### src/rtl/lab_pkg.sv
// Shared VGA datapath types: pixel field widths, sequencer states and the circle job record.
package lab_pkg;

  localparam int unsigned X_W      = 8;
  localparam int unsigned Y_W      = 7;
  localparam int unsigned COLOUR_W = 3;

  typedef enum logic [2:0] {
    SEQ_IDLE,
    SEQ_FILL,
    SEQ_FILL_REL,
    SEQ_LOAD,
    SEQ_CIRC,
    SEQ_CIRC_REL,
    SEQ_DONE
  } seq_state_t;

  typedef struct packed {
    logic [X_W-1:0]      centre_x;
    logic [Y_W-1:0]      centre_y;
    logic [X_W-1:0]      radius;
    logic [COLOUR_W-1:0] colour;
  } draw_job_t;

endpackage

### src/rtl/draw_job_ram.sv
// Circle job table: synchronous write, combinational read, cleared asynchronously on reset.
module draw_job_ram
  import lab_pkg::*;
#(
  parameter int unsigned DEPTH = 4,
  parameter int unsigned AW    = $clog2(DEPTH)
) (
  input  logic          clk,
  input  logic          rst,
  input  logic          we,
  input  logic [AW-1:0] waddr,
  input  draw_job_t     wdata,
  input  logic [AW-1:0] raddr,
  output draw_job_t     rdata
);

  draw_job_t mem [DEPTH];

  always_ff @(posedge clk or posedge rst) begin
    if (rst) begin
      for (int unsigned i = 0; i < DEPTH; i++) mem[i] <= '0;
    end else if (we) begin
      mem[waddr] <= wdata;
    end
  end

  assign rdata = mem[raddr];

endmodule

### src/rtl/draw_sequencer.sv
// Drawing controller: sequences an optional fillscreen pass and a list of circle jobs,
// owning the VGA adapter pixel port and the upstream start/done handshake.
module draw_sequencer
  import lab_pkg::*;
#(
  parameter int unsigned MAX_JOBS = 4,
  parameter int unsigned JW       = $clog2(MAX_JOBS)
) (
  input  logic                clk,
  input  logic                rst,
  input  logic                start,
  input  logic                fill_en,
  input  logic [JW:0]         num_jobs,
  input  logic                cfg_we,
  input  logic [JW-1:0]       cfg_addr,
  input  logic [X_W-1:0]      cfg_centre_x,
  input  logic [Y_W-1:0]      cfg_centre_y,
  input  logic [X_W-1:0]      cfg_radius,
  input  logic [COLOUR_W-1:0] cfg_colour,
  output logic                busy,
  output logic                done,
  output logic                fill_start,
  input  logic                fill_done,
  input  logic [X_W-1:0]      fill_x,
  input  logic [Y_W-1:0]      fill_y,
  input  logic [COLOUR_W-1:0] fill_colour,
  input  logic                fill_plot,
  output logic                circ_start,
  input  logic                circ_done,
  output logic [X_W-1:0]      circ_centre_x,
  output logic [Y_W-1:0]      circ_centre_y,
  output logic [X_W-1:0]      circ_radius,
  output logic [COLOUR_W-1:0] circ_colour,
  input  logic [X_W-1:0]      circ_x,
  input  logic [Y_W-1:0]      circ_y,
  input  logic [COLOUR_W-1:0] circ_vcolour,
  input  logic                circ_plot,
  output logic [X_W-1:0]      vga_x,
  output logic [Y_W-1:0]      vga_y,
  output logic [COLOUR_W-1:0] vga_colour,
  output logic                vga_plot
);

  localparam logic [JW:0] JOBS_MAX = (JW+1)'(MAX_JOBS);

  seq_state_t  state, state_nx;
  logic [JW:0] idx, idx_nx, jobs_q, jobs_clamped;
  logic        run_go, load_en, idx_inc;
  draw_job_t   job_wr, job_rd;

  assign jobs_clamped = (num_jobs > JOBS_MAX) ? JOBS_MAX : num_jobs;
  assign idx_nx       = idx + 1'b1;

  assign job_wr = '{centre_x: cfg_centre_x, centre_y: cfg_centre_y,
                    radius: cfg_radius, colour: cfg_colour};

  draw_job_ram #(
    .DEPTH(MAX_JOBS),
    .AW   (JW)
  ) u_job_ram (
    .clk  (clk),
    .rst  (rst),
    .we   (cfg_we && !busy),
    .waddr(cfg_addr),
    .wdata(job_wr),
    .raddr(idx[JW-1:0]),
    .rdata(job_rd)
  );

  always_ff @(posedge clk or posedge rst) begin
    if (rst) begin
      state  <= SEQ_IDLE;
      idx    <= '0;
      jobs_q <= '0;
    end else begin
      state <= state_nx;
      if (run_go) begin
        idx    <= '0;
        jobs_q <= jobs_clamped;
      end else if (idx_inc) begin
        idx <= idx_nx;
      end
    end
  end

  always_ff @(posedge clk or posedge rst) begin
    if (rst) begin
      circ_centre_x <= '0;
      circ_centre_y <= '0;
      circ_radius   <= '0;
      circ_colour   <= '0;
    end else if (load_en) begin
      circ_centre_x <= job_rd.centre_x;
      circ_centre_y <= job_rd.centre_y;
      circ_radius   <= job_rd.radius;
      circ_colour   <= job_rd.colour;
    end
  end

  // Handshake outputs decode straight from the state register, so reset drops them at once.
  always_comb begin
    state_nx   = state;
    run_go     = 1'b0;
    load_en    = 1'b0;
    idx_inc    = 1'b0;
    fill_start = 1'b0;
    circ_start = 1'b0;
    done       = 1'b0;
    busy       = 1'b1;
    case (state)
      SEQ_IDLE: begin
        busy = 1'b0;
        if (start) begin
          run_go = 1'b1;
          if (fill_en)                 state_nx = SEQ_FILL;
          else if (jobs_clamped != '0) state_nx = SEQ_LOAD;
          else                         state_nx = SEQ_DONE;
        end
      end
      SEQ_FILL: begin
        fill_start = 1'b1;
        if (fill_done) state_nx = SEQ_FILL_REL;
      end
      SEQ_FILL_REL: begin
        if (!fill_done) state_nx = (jobs_q != '0) ? SEQ_LOAD : SEQ_DONE;
      end
      SEQ_LOAD: begin
        load_en  = 1'b1;
        state_nx = SEQ_CIRC;
      end
      SEQ_CIRC: begin
        circ_start = 1'b1;
        if (circ_done) state_nx = SEQ_CIRC_REL;
      end
      SEQ_CIRC_REL: begin
        if (!circ_done) begin
          idx_inc  = 1'b1;
          state_nx = (idx_nx == jobs_q) ? SEQ_DONE : SEQ_LOAD;
        end
      end
      SEQ_DONE: begin
        busy = 1'b0;
        done = 1'b1;
        if (!start) state_nx = SEQ_IDLE;
      end
      default: state_nx = SEQ_IDLE;
    endcase
  end

  always_comb begin
    vga_x      = '0;
    vga_y      = '0;
    vga_colour = '0;
    vga_plot   = 1'b0;
    case (state)
      SEQ_FILL, SEQ_FILL_REL: begin
        vga_x      = fill_x;
        vga_y      = fill_y;
        vga_colour = fill_colour;
        vga_plot   = (state == SEQ_FILL) && fill_plot;
      end
      SEQ_LOAD, SEQ_CIRC, SEQ_CIRC_REL: begin
        vga_x      = circ_x;
        vga_y      = circ_y;
        vga_colour = circ_vcolour;
        vga_plot   = (state != SEQ_CIRC_REL) && circ_plot;
      end
      default: ;
    endcase
  end

endmodule

### config.mk
export PLATFORM = ihp-sg13g2
export DESIGN_NAME = draw_sequencer
export DESIGN_NICKNAME = d
export VERILOG_FILES = /design/src/rtl/lab_pkg.sv /design/src/rtl/draw_job_ram.sv /design/src/rtl/draw_sequencer.sv
export SDC_FILE = /design/constraint.sdc
export NUM_CORES = 1
export LEC_CHECK = 0
export BUFFER_PORTS_ARGS = -buffer_cell sg13g2_buf_2
export CORE_ASPECT_RATIO = 0.8
export CORE_MARGIN = 20
export CORE_UTILIZATION = 50
export CTS_CLUSTER_DIAMETER = 100
export DETAILED_ROUTE_END_ITERATION = 10
export MAX_ROUTING_LAYER = Metal4
export PLACE_DENSITY_LB_ADDON = 0.08
export SYNTH_ARGS = -nofsm -noshare
export SYNTH_HDL_FRONTEND = slang
export SYNTH_HIERARCHICAL = 1
export SYNTH_SLANG_ARGS = --single-unit
### constraint.sdc
create_clock -name clk -period 2.7 [get_ports clk]
set_clock_uncertainty 0.15 [all_clocks]
set_input_delay 0.27 -clock clk [delete_from_list [all_inputs] [get_ports clk]]
set_output_delay 0.27 -clock clk [all_outputs]
set_load 0.02 [all_outputs]
### ihp-sg13g2_excerpts/config.mk
# Excerpt of ihp-sg13g2/config.mk
# The design's config.mk overrides what is set with ?=.
export DONT_USE_CELLS += \
sg13g2_lgcp_1 \
sg13g2_sighold \
sg13g2_slgcp_1 \
sg13g2_dfrbp_2
export MIN_ROUTING_LAYER    ?= Metal2
export MAX_ROUTING_LAYER    ?= Metal5
### ihp-sg13g2_excerpts/tech.lef
# Excerpt of ihp-sg13g2/lef/sg13g2_tech.lef
LAYER Metal2
  TYPE ROUTING ;
  DIRECTION VERTICAL ;
  PITCH 0.48 ;
  WIDTH 0.20 ;
END Metal2
LAYER Metal3
  TYPE ROUTING ;
  DIRECTION HORIZONTAL ;
  PITCH 0.42 ;
  WIDTH 0.20 ;
END Metal3
LAYER Metal4
  TYPE ROUTING ;
  DIRECTION VERTICAL ;
  PITCH 0.48 ;
  WIDTH 0.20 ;
END Metal4
LAYER Metal5
  TYPE ROUTING ;
  DIRECTION HORIZONTAL ;
  PITCH 0.42 ;
  WIDTH 0.20 ;
END Metal5
# Excerpt of ihp-sg13g2/lef/sg13g2_stdcell.lef
SITE CoreSite
  CLASS CORE ;
  SIZE 0.48 BY 3.78 ;
END CoreSite
### ihp-sg13g2_excerpts/setRC.tcl
# Excerpt of ihp-sg13g2/setRC.tcl
# kohm/um and pF/um, for estimates until the routed wires are extracted.
set_layer_rc -layer Metal2 -resistance 2.53519E-03 -capacitance 1.69121E-04
set_layer_rc -layer Metal3 -resistance 1.54329E-03 -capacitance 1.82832E-04
set_layer_rc -layer Metal4 -resistance 6.31424E-04 -capacitance 1.66454E-04
set_layer_rc -layer Metal5 -resistance 6.84051E-04 -capacitance 8.57431E-05
set_wire_rc -signal -resistance 2.07259E-03 -capacitance 1.73072E-04
set_wire_rc -clock -resistance 2.48603E-03 -capacitance 1.44812E-04
### ihp-sg13g2_excerpts/cells.lib
/* Excerpt of the cell library that the flow read, with its values unchanged. Cells: for some kinds
   of gate, the type with the most total area after synthesis. It also covers part of the worst
   setup path after synthesis. Some of that path's arcs have their delay table, with only the index
   points near the path's slews and loads. Of an arc's conditions, only those that set its delay on
   the path are kept. Other cells, attributes and tables are omitted. */
/* ihp-sg13g2/lib/sg13g2_stdcell_typ_1p20V_25C.lib */
library (sg13g2_stdcell_typ_1p20V_25C) {
  delay_model : table_lookup;
  capacitive_load_unit (1,pf);
  leakage_power_unit : "1pW";
  time_unit : "1ns";
  voltage_unit : "1V";
  nom_temperature : 25;
  nom_voltage : 1.2;
  operating_conditions (sg13g2_stdcell_typ_1p20V_25C) {
    process : 1;
    temperature : 25;
    voltage : 1.2;
  }
  lu_table_template (TIMING_DELAY_7x7ds1) {
    variable_1 : input_net_transition;
    variable_2 : total_output_net_capacitance;
  }
  cell (sg13g2_a22oi_1) {
    area : 10.8486;
    cell_leakage_power : 138.865;
    pin (Y) {
      direction : "output";
      function : "!((A1*A2)+(B1*B2))";
    }
    pin (A1) {
      direction : "input";
      capacitance : 0.00310361;
    }
    pin (A2) {
      direction : "input";
      capacitance : 0.00309569;
    }
    pin (B1) {
      direction : "input";
      capacitance : 0.00303787;
    }
    pin (B2) {
      direction : "input";
      capacitance : 0.00301539;
    }
  }
  cell (sg13g2_buf_16) {
    area : 45.36;
    cell_leakage_power : 1385.39;
    pin (X) {
      direction : "output";
      function : "A";
      timing () {
        related_pin : "A";
        timing_sense : positive_unate;
        timing_type : combinational;
        cell_rise (TIMING_DELAY_7x7ds1) {
          index_1 ("0.0186, 0.0966");
          index_2 ("0.001, 0.3744");
          values ( \
            "0.0559696, 0.129942", \
            "0.09361, 0.168776" \
          );
        }
      }
    }
    pin (A) {
      direction : "input";
      capacitance : 0.0170499;
    }
  }
  cell (sg13g2_dfrbpq_1) {
    area : 48.9888;
    cell_leakage_power : 510.516;
    pin (Q) {
      direction : "output";
      function : "IQ";
      timing () {
        related_pin : "CLK";
        timing_sense : non_unate;
        timing_type : rising_edge;
        cell_rise (TIMING_DELAY_7x7ds1) {
          index_1 ("0.0186, 0.0966");
          index_2 ("0.001, 0.0234");
          values ( \
            "0.156312, 0.221556", \
            "0.193883, 0.259702" \
          );
        }
      }
    }
    pin (CLK) {
      direction : "input";
      capacitance : 0.00276968;
    }
    pin (D) {
      direction : "input";
      capacitance : 0.00141962;
    }
    pin (RESET_B) {
      direction : "input";
      capacitance : 0.00508666;
    }
    ff (IQ,IQN) {
      clear : "RESET_B'";
      clocked_on : "CLK";
      next_state : "D";
    }
  }
  cell (sg13g2_inv_1) {
    area : 5.4432;
    cell_leakage_power : 63.0032;
    pin (Y) {
      direction : "output";
      function : "!(A)";
    }
    pin (A) {
      direction : "input";
      capacitance : 0.00286745;
    }
  }
  cell (sg13g2_inv_2) {
    area : 7.2576;
    pin (Y) {
      direction : "output";
      function : "!(A)";
      timing () {
        related_pin : "A";
        timing_sense : negative_unate;
        timing_type : combinational;
        cell_fall (TIMING_DELAY_7x7ds1) {
          index_1 ("0.0966, 0.174, 0.3294");
          index_2 ("0.001, 0.0468");
          values ( \
            "0.0342181, 0.117249", \
            "0.0429622, 0.15119", \
            "0.0539328, 0.201876" \
          );
        }
      }
    }
    pin (A) {
      direction : "input";
      capacitance : 0.00567488;
    }
  }
  cell (sg13g2_mux2_1) {
    area : 18.144;
    cell_leakage_power : 246.339;
    pin (X) {
      direction : "output";
      function : "(!S*A0)+(S*A1)";
      timing () {
        related_pin : "S";
        timing_sense : negative_unate;
        timing_type : combinational;
        when : "(A0 * !A1)";
        cell_fall (TIMING_DELAY_7x7ds1) {
          index_1 ("0.0186, 0.0966");
          index_2 ("0.001, 0.0234");
          values ( \
            "0.138607, 0.204684", \
            "0.171992, 0.237997" \
          );
        }
      }
    }
    pin (A0) {
      direction : "input";
      capacitance : 0.00278055;
    }
    pin (A1) {
      direction : "input";
      capacitance : 0.00288461;
    }
    pin (S) {
      direction : "input";
      capacitance : 0.00505031;
    }
  }
  cell (sg13g2_nand2b_1) {
    area : 9.072;
    pin (Y) {
      direction : "output";
      function : "!(!A_N*B)";
      timing () {
        related_pin : "A_N";
        timing_sense : positive_unate;
        timing_type : combinational;
        cell_rise (TIMING_DELAY_7x7ds1) {
          index_1 ("0.0186, 0.0966, 0.174");
          index_2 ("0.001, 0.0234");
          values ( \
            "0.0520899, 0.117563", \
            "0.0854411, 0.151485", \
            "0.106475, 0.173123" \
          );
        }
      }
    }
    pin (A_N) {
      direction : "input";
      capacitance : 0.00224218;
    }
    pin (B) {
      direction : "input";
      capacitance : 0.00302537;
    }
  }
  cell (sg13g2_nor3_2) {
    area : 16.3296;
    pin (Y) {
      direction : "output";
      function : "!(A+B+C)";
      timing () {
        related_pin : "A";
        timing_sense : negative_unate;
        timing_type : combinational;
        cell_rise (TIMING_DELAY_7x7ds1) {
          index_1 ("0.0186, 0.0966");
          index_2 ("0.001, 0.0468");
          values ( \
            "0.0698204, 0.274513", \
            "0.0948904, 0.301871" \
          );
        }
      }
    }
    pin (A) {
      direction : "input";
      capacitance : 0.00575969;
    }
    pin (B) {
      direction : "input";
      capacitance : 0.0057518;
    }
    pin (C) {
      direction : "input";
      capacitance : 0.00557185;
    }
  }
}
### Yosys cells after proc, flatten, opt, wreduce, memory -nomap -nowiden

Index checks and enable logic that the tools add are counted.

* $add $sub $neg: 1
* magnitude comparators: 4
* equal/unequal tests: 14
* multiplexer cells: 33
* bitwise gates (word level): 2
* reduce and logical (&&, ||, !) cells: 12

Operator list (count)
* $bwmux 104: 1
* $mux 26: 3
* $bmux 26 s2: 1
* $demux 26 s2: 1
* $mux 3: 13
* $pmux 3 s7: 1
* $pmux 8 s2: 1
* $pmux 7 s2: 1
* $ne 2x2->1 const B: 6
* $eq 3x3->1 const B: 3
* $mux 1: 9
* $eq 3x2->1 const B: 2
* $ge 3x3->1 const B: 2
* $not 2->3: 2
* $pmux 3 s2: 1
* $reduce_and 6->1: 1
* $reduce_bool 3->1: 2
* $logic_and 1x1->1: 4
* $reduce_or 2->1: 2
* $add 3x1->3 const B: 1
* $eq 3x1->1 const B: 1
* $eq 3x3->1: 1
* $gt 3x3->1 const B: 1
* $logic_not 3->1: 1
* 5 further kinds: 5

* flip-flop bits (word level): 139
* input bits: 76

### Longest topological paths before layout

* depth after elaboration: 7
* depth in mapped cells: 10
* gate-level depth less buffers: 7

### Cells and area by module

The synthesis kept the hierarchy.

Modules (own cells, without submodules)
* draw_job_ram: times used 1, cells each 259, area each 8489.6 sq um, seq. area each 5094.8 sq um
* draw_sequencer: times used 1, cells each 183, area each 3415.8 sq um, seq. area each 1714.6 sq um

### Worst setup path after synthesis

Ideal clock, no wire load.

* path type: register to register
* start: reg state[1]
* end: reg u_job_ram/mem[103] (netlist name)
* arrival: 1.310 ns
* data required time: 2.428 ns
* path slack: 1.118 ns
* cell stages (with the launch flop): 10
* path buffers: 3
* cell sequence: dfrbpq_1 > buf_2 > nand2b_1 > nand3b_1 > nor2_1 > inv_2 > nor3_2 > buf_8 > buf_16 > mux2_1

* cells in the longest elaborated chain, start to end: 3
* elaborated cells on any way between the ends: 4
* classes of those cells: eq/ne: 1; reduce/logical: 3

Ends and longest elaborated chain
* start, declared: RTL line draw_sequencer.sv:46 `seq_state_t state, state_nx;`
* start signal, assigned: RTL line draw_sequencer.sv:76 `state <= state_nx;`
* $eq 3x3->1 or $logic_not 3->1 (tied branches): RTL line draw_sequencer.sv:110 `case (state)`
* $reduce_or 2->1 (no source line) *
* $logic_and 1x1->1 *: RTL line draw_sequencer.sv:63 `.we (cfg_we && !busy),`
* end signal, assigned by index: RTL line draw_job_ram.sv:23 `mem[waddr] <= wdata;`
* end, declared: RTL line draw_job_ram.sv:17 `draw_job_t mem [DEPTH];`

Mark *: on every way between the ends. The rest lies on a longest branch, timed or not.
A chain may end at the register's enable or synchronous reset.

### Worst setup path in the final report

* start: reg state[0]
* end: out vga_x[6]

* cells in the longest elaborated chain, start to end: 3
* elaborated cells on any way between the ends: 8
* classes of those cells: eq/ne: 5; mux: 1; reduce/logical: 2

Ends and longest elaborated chain
* $eq 3x2->1, or another cell as far along: RTL line draw_sequencer.sv:155 `case (state)`
* $reduce_or 3->1 or $reduce_or 2->1 (tied branches): RTL line draw_sequencer.sv:155
* $pmux 8 s2 *: RTL line draw_sequencer.sv:155
* end, declared: RTL line draw_sequencer.sv:38 `output logic [X_W-1:0] vga_x,`

Marks and branches as above.

### The excerpt's cells in the synthesized netlist

Cells by type
* dfrbpq_1: count 139, total area 6809.4 sq um
* mux2_1: count 134, total area 2431.3 sq um
* buf_16: count 6, total area 272.2 sq um
* a22oi_1: count 19, total area 206.1 sq um
* inv_1: count 21, total area 114.3 sq um
* nand2b_1: count 4, total area 36.3 sq um
* nor3_2: count 2, total area 32.7 sq um
* inv_2: count 2, total area 14.5 sq um
* other types (24): count 115, total area 1988.6 sq um
* all cells: count 442, total area 11905.4 sq um

### Cell delays on the worst setup path before layout

Ideal clock, no wire load.

* path type: register to register
* launch clock arrival: 0.0000 ns

Arcs
* dfrbpq_1: arc CLK -> Q, edge in and out rise -> rise, input slew 0.0000 ns, load capacitance 0.0168 pF, arc delay 0.1933 ns
* buf_2: arc A -> X, edge in and out rise -> rise, input slew 0.0779 ns, load capacitance 0.0284 pF, arc delay 0.1270 ns
* nand2b_1: arc A_N -> Y, edge in and out rise -> rise, input slew 0.0696 ns, load capacitance 0.0125 pF, arc delay 0.1077 ns
* nand3b_1: arc B -> Y, edge in and out rise -> fall, input slew 0.0658 ns, load capacitance 0.0228 pF, arc delay 0.2092 ns
* nor2_1: arc B -> Y, edge in and out fall -> rise, input slew 0.2111 ns, load capacitance 0.0116 pF, arc delay 0.1579 ns
* inv_2: arc A -> Y, edge in and out rise -> fall, input slew 0.1407 ns, load capacitance 0.0116 pF, arc delay 0.0618 ns
* nor3_2: arc A -> Y, edge in and out fall -> rise, input slew 0.0440 ns, load capacitance 0.0087 pF, arc delay 0.1126 ns
* buf_8: arc A -> X, edge in and out rise -> rise, input slew 0.0915 ns, load capacitance 0.0652 pF, arc delay 0.1167 ns
* buf_16: arc A -> X, edge in and out rise -> rise, input slew 0.0480 ns, load capacitance 0.0510 pF, arc delay 0.0801 ns
* mux2_1: arc S -> X, edge in and out rise -> fall, input slew 0.0279 ns, load capacitance 0.0014 pF, arc delay 0.1438 ns

* arrival: 1.3102 ns
* data required time: 2.4284 ns
* path slack: 1.1182 ns

==> results by group <==
Yosys
  • Distinct cell type count after synthesis: 32
  • Main combinational cell family by area after synthesis: multiplexers
  • Syn avg cell area: 26.9 µm²
  • Synth Net Count: 518
  • XOR/XNOR share of the synthesized area: 0.366%
  • Simple-gate share of the synthesized area: 3.95%
  • Yosys reg bits: 139
  • Mapped cell area: 11900 µm²
  • Mux share of post-synthesis cell area: 28.7%
  • Syn Inst Count: 442
  • YS warnings: 4
  • Sequential cell area fraction in the yosys report: 57.2%
  • Compound-cell area share of the yosys netlist: 3.33%

Finish
  • Design area: 14900 µm²
  • Nets@finish: 754
  • Commonest non-fill, non-tap cells in the layout: 139 x dfrbpq_1, 134 x mux2_1, 128 x buf_2
  • Area occupied by multi-input gates: 4330 µm²
  • # fillers: 996
  • FF/Latch Area: 6810 µm²
  • Syn-to-layout area delta: 25.2%
  • Most common cell after layout, fill and taps aside: dfrbpq_1
  • Layout cell share with drive strength beyond 1: 27.2%
  • Ant diodes: 0

Floorplan
  • # IOs: 125
  • Initial Utilization: 52.2%
  • CORE AREA: 22800 µm²
  • Die W: 213 µm
  • Die Area: 37800 µm²
  • Tap Count: 0
  • Die span in y: 178 µm
  • Row count: 35

Routing
  • Drt via density: 6.25
  • Top sig layer: Metal4
  • Metal4 wire length: 175 µm
  • WL/cell: 33.6 µm
  • Metal2 WL: 12400 µm
  • Router iterations before antenna repair: 4
  • Metal3 Wirelength: 10500 µm
  • Number of routed nets with antenna violations: 0
  • DRC errors left: 0
  • Initial drt markers: 160
  • Total wire length: 23100 µm
  • Vias: 4295

Timing
  • Max-fanout violation count: 1
  • RSZ-0062 raised after global routing: false
  • Fmax: 0.458 GHz
  • Final period util: 80.9%
  • Period minus WS final: 2.18 ns
  • Worst slew pin tran: 0.389 ns
  • Final setup fails: 0
  • Hold_ws: 0.0474 ns
  • Fin. Hold Viols: 0
  • Max Slew Vio Count: 0
  • Max_slew headroom: 84.5%
  • TNS Setup: 0 ns

Placement
  • Port Buffer Count: 124
  • GP Congestion: 0.714
  • Post-DP HPWL: 17300 µm
  • Post-DP Area: 12800 µm²

Setup path
  • Startpoint class of the critical path: flip-flop
  • Crit-path max FO: 8
  • WP data arrival: 1.76 ns
  • CP Capture Type: primary output
  • Worst path required time: 2.28 ns
  • Critical path class: reg -> out

Power and ir drop
  • Reg power frac: 48.0%
  • Logic gate share of total power: 25.6%
  • Leakage power total: 0.634 µW
  • Switching share of power: 22.6%
  • Power Density: 634 nW/µm²
  • Internal power: 7310 µW
  • Sw power: 2130 µW
  • Clock Power Share: 26.4%
  • Peak VDD IR: 10.2 mV

Clocking
  • CTS Buffer Depth: 3
  • Skew-Pair Late Insertion Delay: 0.37 ns
  • CTS tree: done
  • CTS root buffer: buf_8
  • Clock-pin slew on the worst setup and hold paths: 0.02 ns
  • Clk sinks: 139
  • CTS buffer count: 49
  • Number of H-tree levels: 5

Status
  • Failing checks: fanout limit
  • Status: complete, but fails checks

Worst hold path
  • Worst Hold Class: in -> async

Job
  • Max_cap viols: 0

GRT
  • Initial antenna violation count: 0
  • Total congestion overflow: 0
  • Overall Global Routing Usage: 11.7%
  • Vias in the first global route: 4861
  • Pin count of the biggest net entering global routing: 17
  • First-pass GRT wire length: 35500 µm
[power by group through the flow]
stage | logic (µW) | clock network [µW] | registers, µW
2_1_floorplan | 1820 | 0 | 4540
3_5_place_dp | 2400 | 0 | 4560
5_1_grt | 2630 | 2610 | 4620
4_1_cts | 2450 | 2510 | 4550
3_3_place_gp | 2370 | 0 | 4530
6_report | 2420 | 2500 | 4530
[area by class of cell]
class	instances	area share, %
flip-flops and latches	139	45.7
clock inverters	11	0.402
inverters	24	0.986
clock buffers	49	10.1
repair buffers	211	13.8
multi-input cells	253	29.1
[flip-flops by register name, indices dropped and copies added (netlist names)]
name,flops
idx,3
circ_centre_y,7
circ_centre_x,8
circ_colour,3
state,3
u_job_ram/mem,104
jobs_q,3
circ_radius,8
[Yosys cell counts (all sizes together)]
library cell | n | share of area (%)
a21oi | 6 | 0.50
mux2 | 134 | 20
xnor2 | 1 | 0.12
inv | 24 | 1.2
xor2 | 2 | 0.24
nand2 | 11 | 0.70
nor2b | 9 | 0.72
buf | 26 | 5.2
o21ai | 10 | 0.76
nand4 | 1 | 0.091
nor2 | 10 | 0.67
a21o | 2 | 0.21
a22oi | 19 | 1.7
dfrbpq | 139 | 57
nand3b | 1 | 0.11
nor3 | 3 | 0.35
mux4 | 26 | 8.3
and2 | 5 | 0.38
nor4 | 1 | 0.091
nand2b | 4 | 0.30
a221oi | 1 | 0.12
nand3 | 7 | 0.53
[logic make-up after synthesis]
family | after synthesis
multiplexers | 160
flip-flops | 139
AND/OR/NAND/NOR | 52
buffers and inverters | 50
AO/OA/AOI/OAI | 38
XOR/XNOR | 3
[worst max-delay path, cell delays in order, from the launching register on]
cell      delay (ns)
dfrbpq_1        0.22
buf_1           0.18
nand3_1         0.29
nand2_2         0.12
buf_2           0.15
buf_1           0.16
a22oi_1         0.11
inv_1           0.06
buf_2           0.11
[stage by stage]
stage          cells  utilization, %  total power (µW)  setup slack (ns)
6_report         687            65.4              9450             0.515
5_1_grt          687            65.4              9860             0.332
4_1_cts          687            65.4              9510             0.505
3_5_place_dp     595            56.2              6960             0.882
3_3_place_gp     595            56.2              6910             0.942
2_1_floorplan    442               -              6350             0.284
[metal layers]
layer / GRT usage [%] / vias up
Metal5: - / -
Metal4: 0.0598 / 0
Metal3: 13.4 / 35
Metal2: 20.9 / 2023
Metal1: - / 2237
[timing repair]
| item | in CTS | in global routing |
|---|---|---|
| hold buffers | 32 | 0 |
| hold endpoints to repair | 108 | 0 |
| setup buffers | 0 | 0 |
| gates resized for setup | 0 | 0 |
[final timing paths]
path	cells past startpoint	from	endpoint	slack [ns]
hold / removal	2	rst	circ_centre_y[4]	0.05
setup / recovery	8	state[0]	vga_x[6]	0.52
min in group clk	4	start	state[2]	0.05
setup reg to reg	7	state[1]	u_job_ram/mem[98]	0.91
max in group asynchronous	5	rst	u_job_ram/mem[52]	1.59
hold reg to reg	1	circ_radius[4]	circ_radius[4]	0.16
No activity file was read; power rests on OpenSTA's default activity.
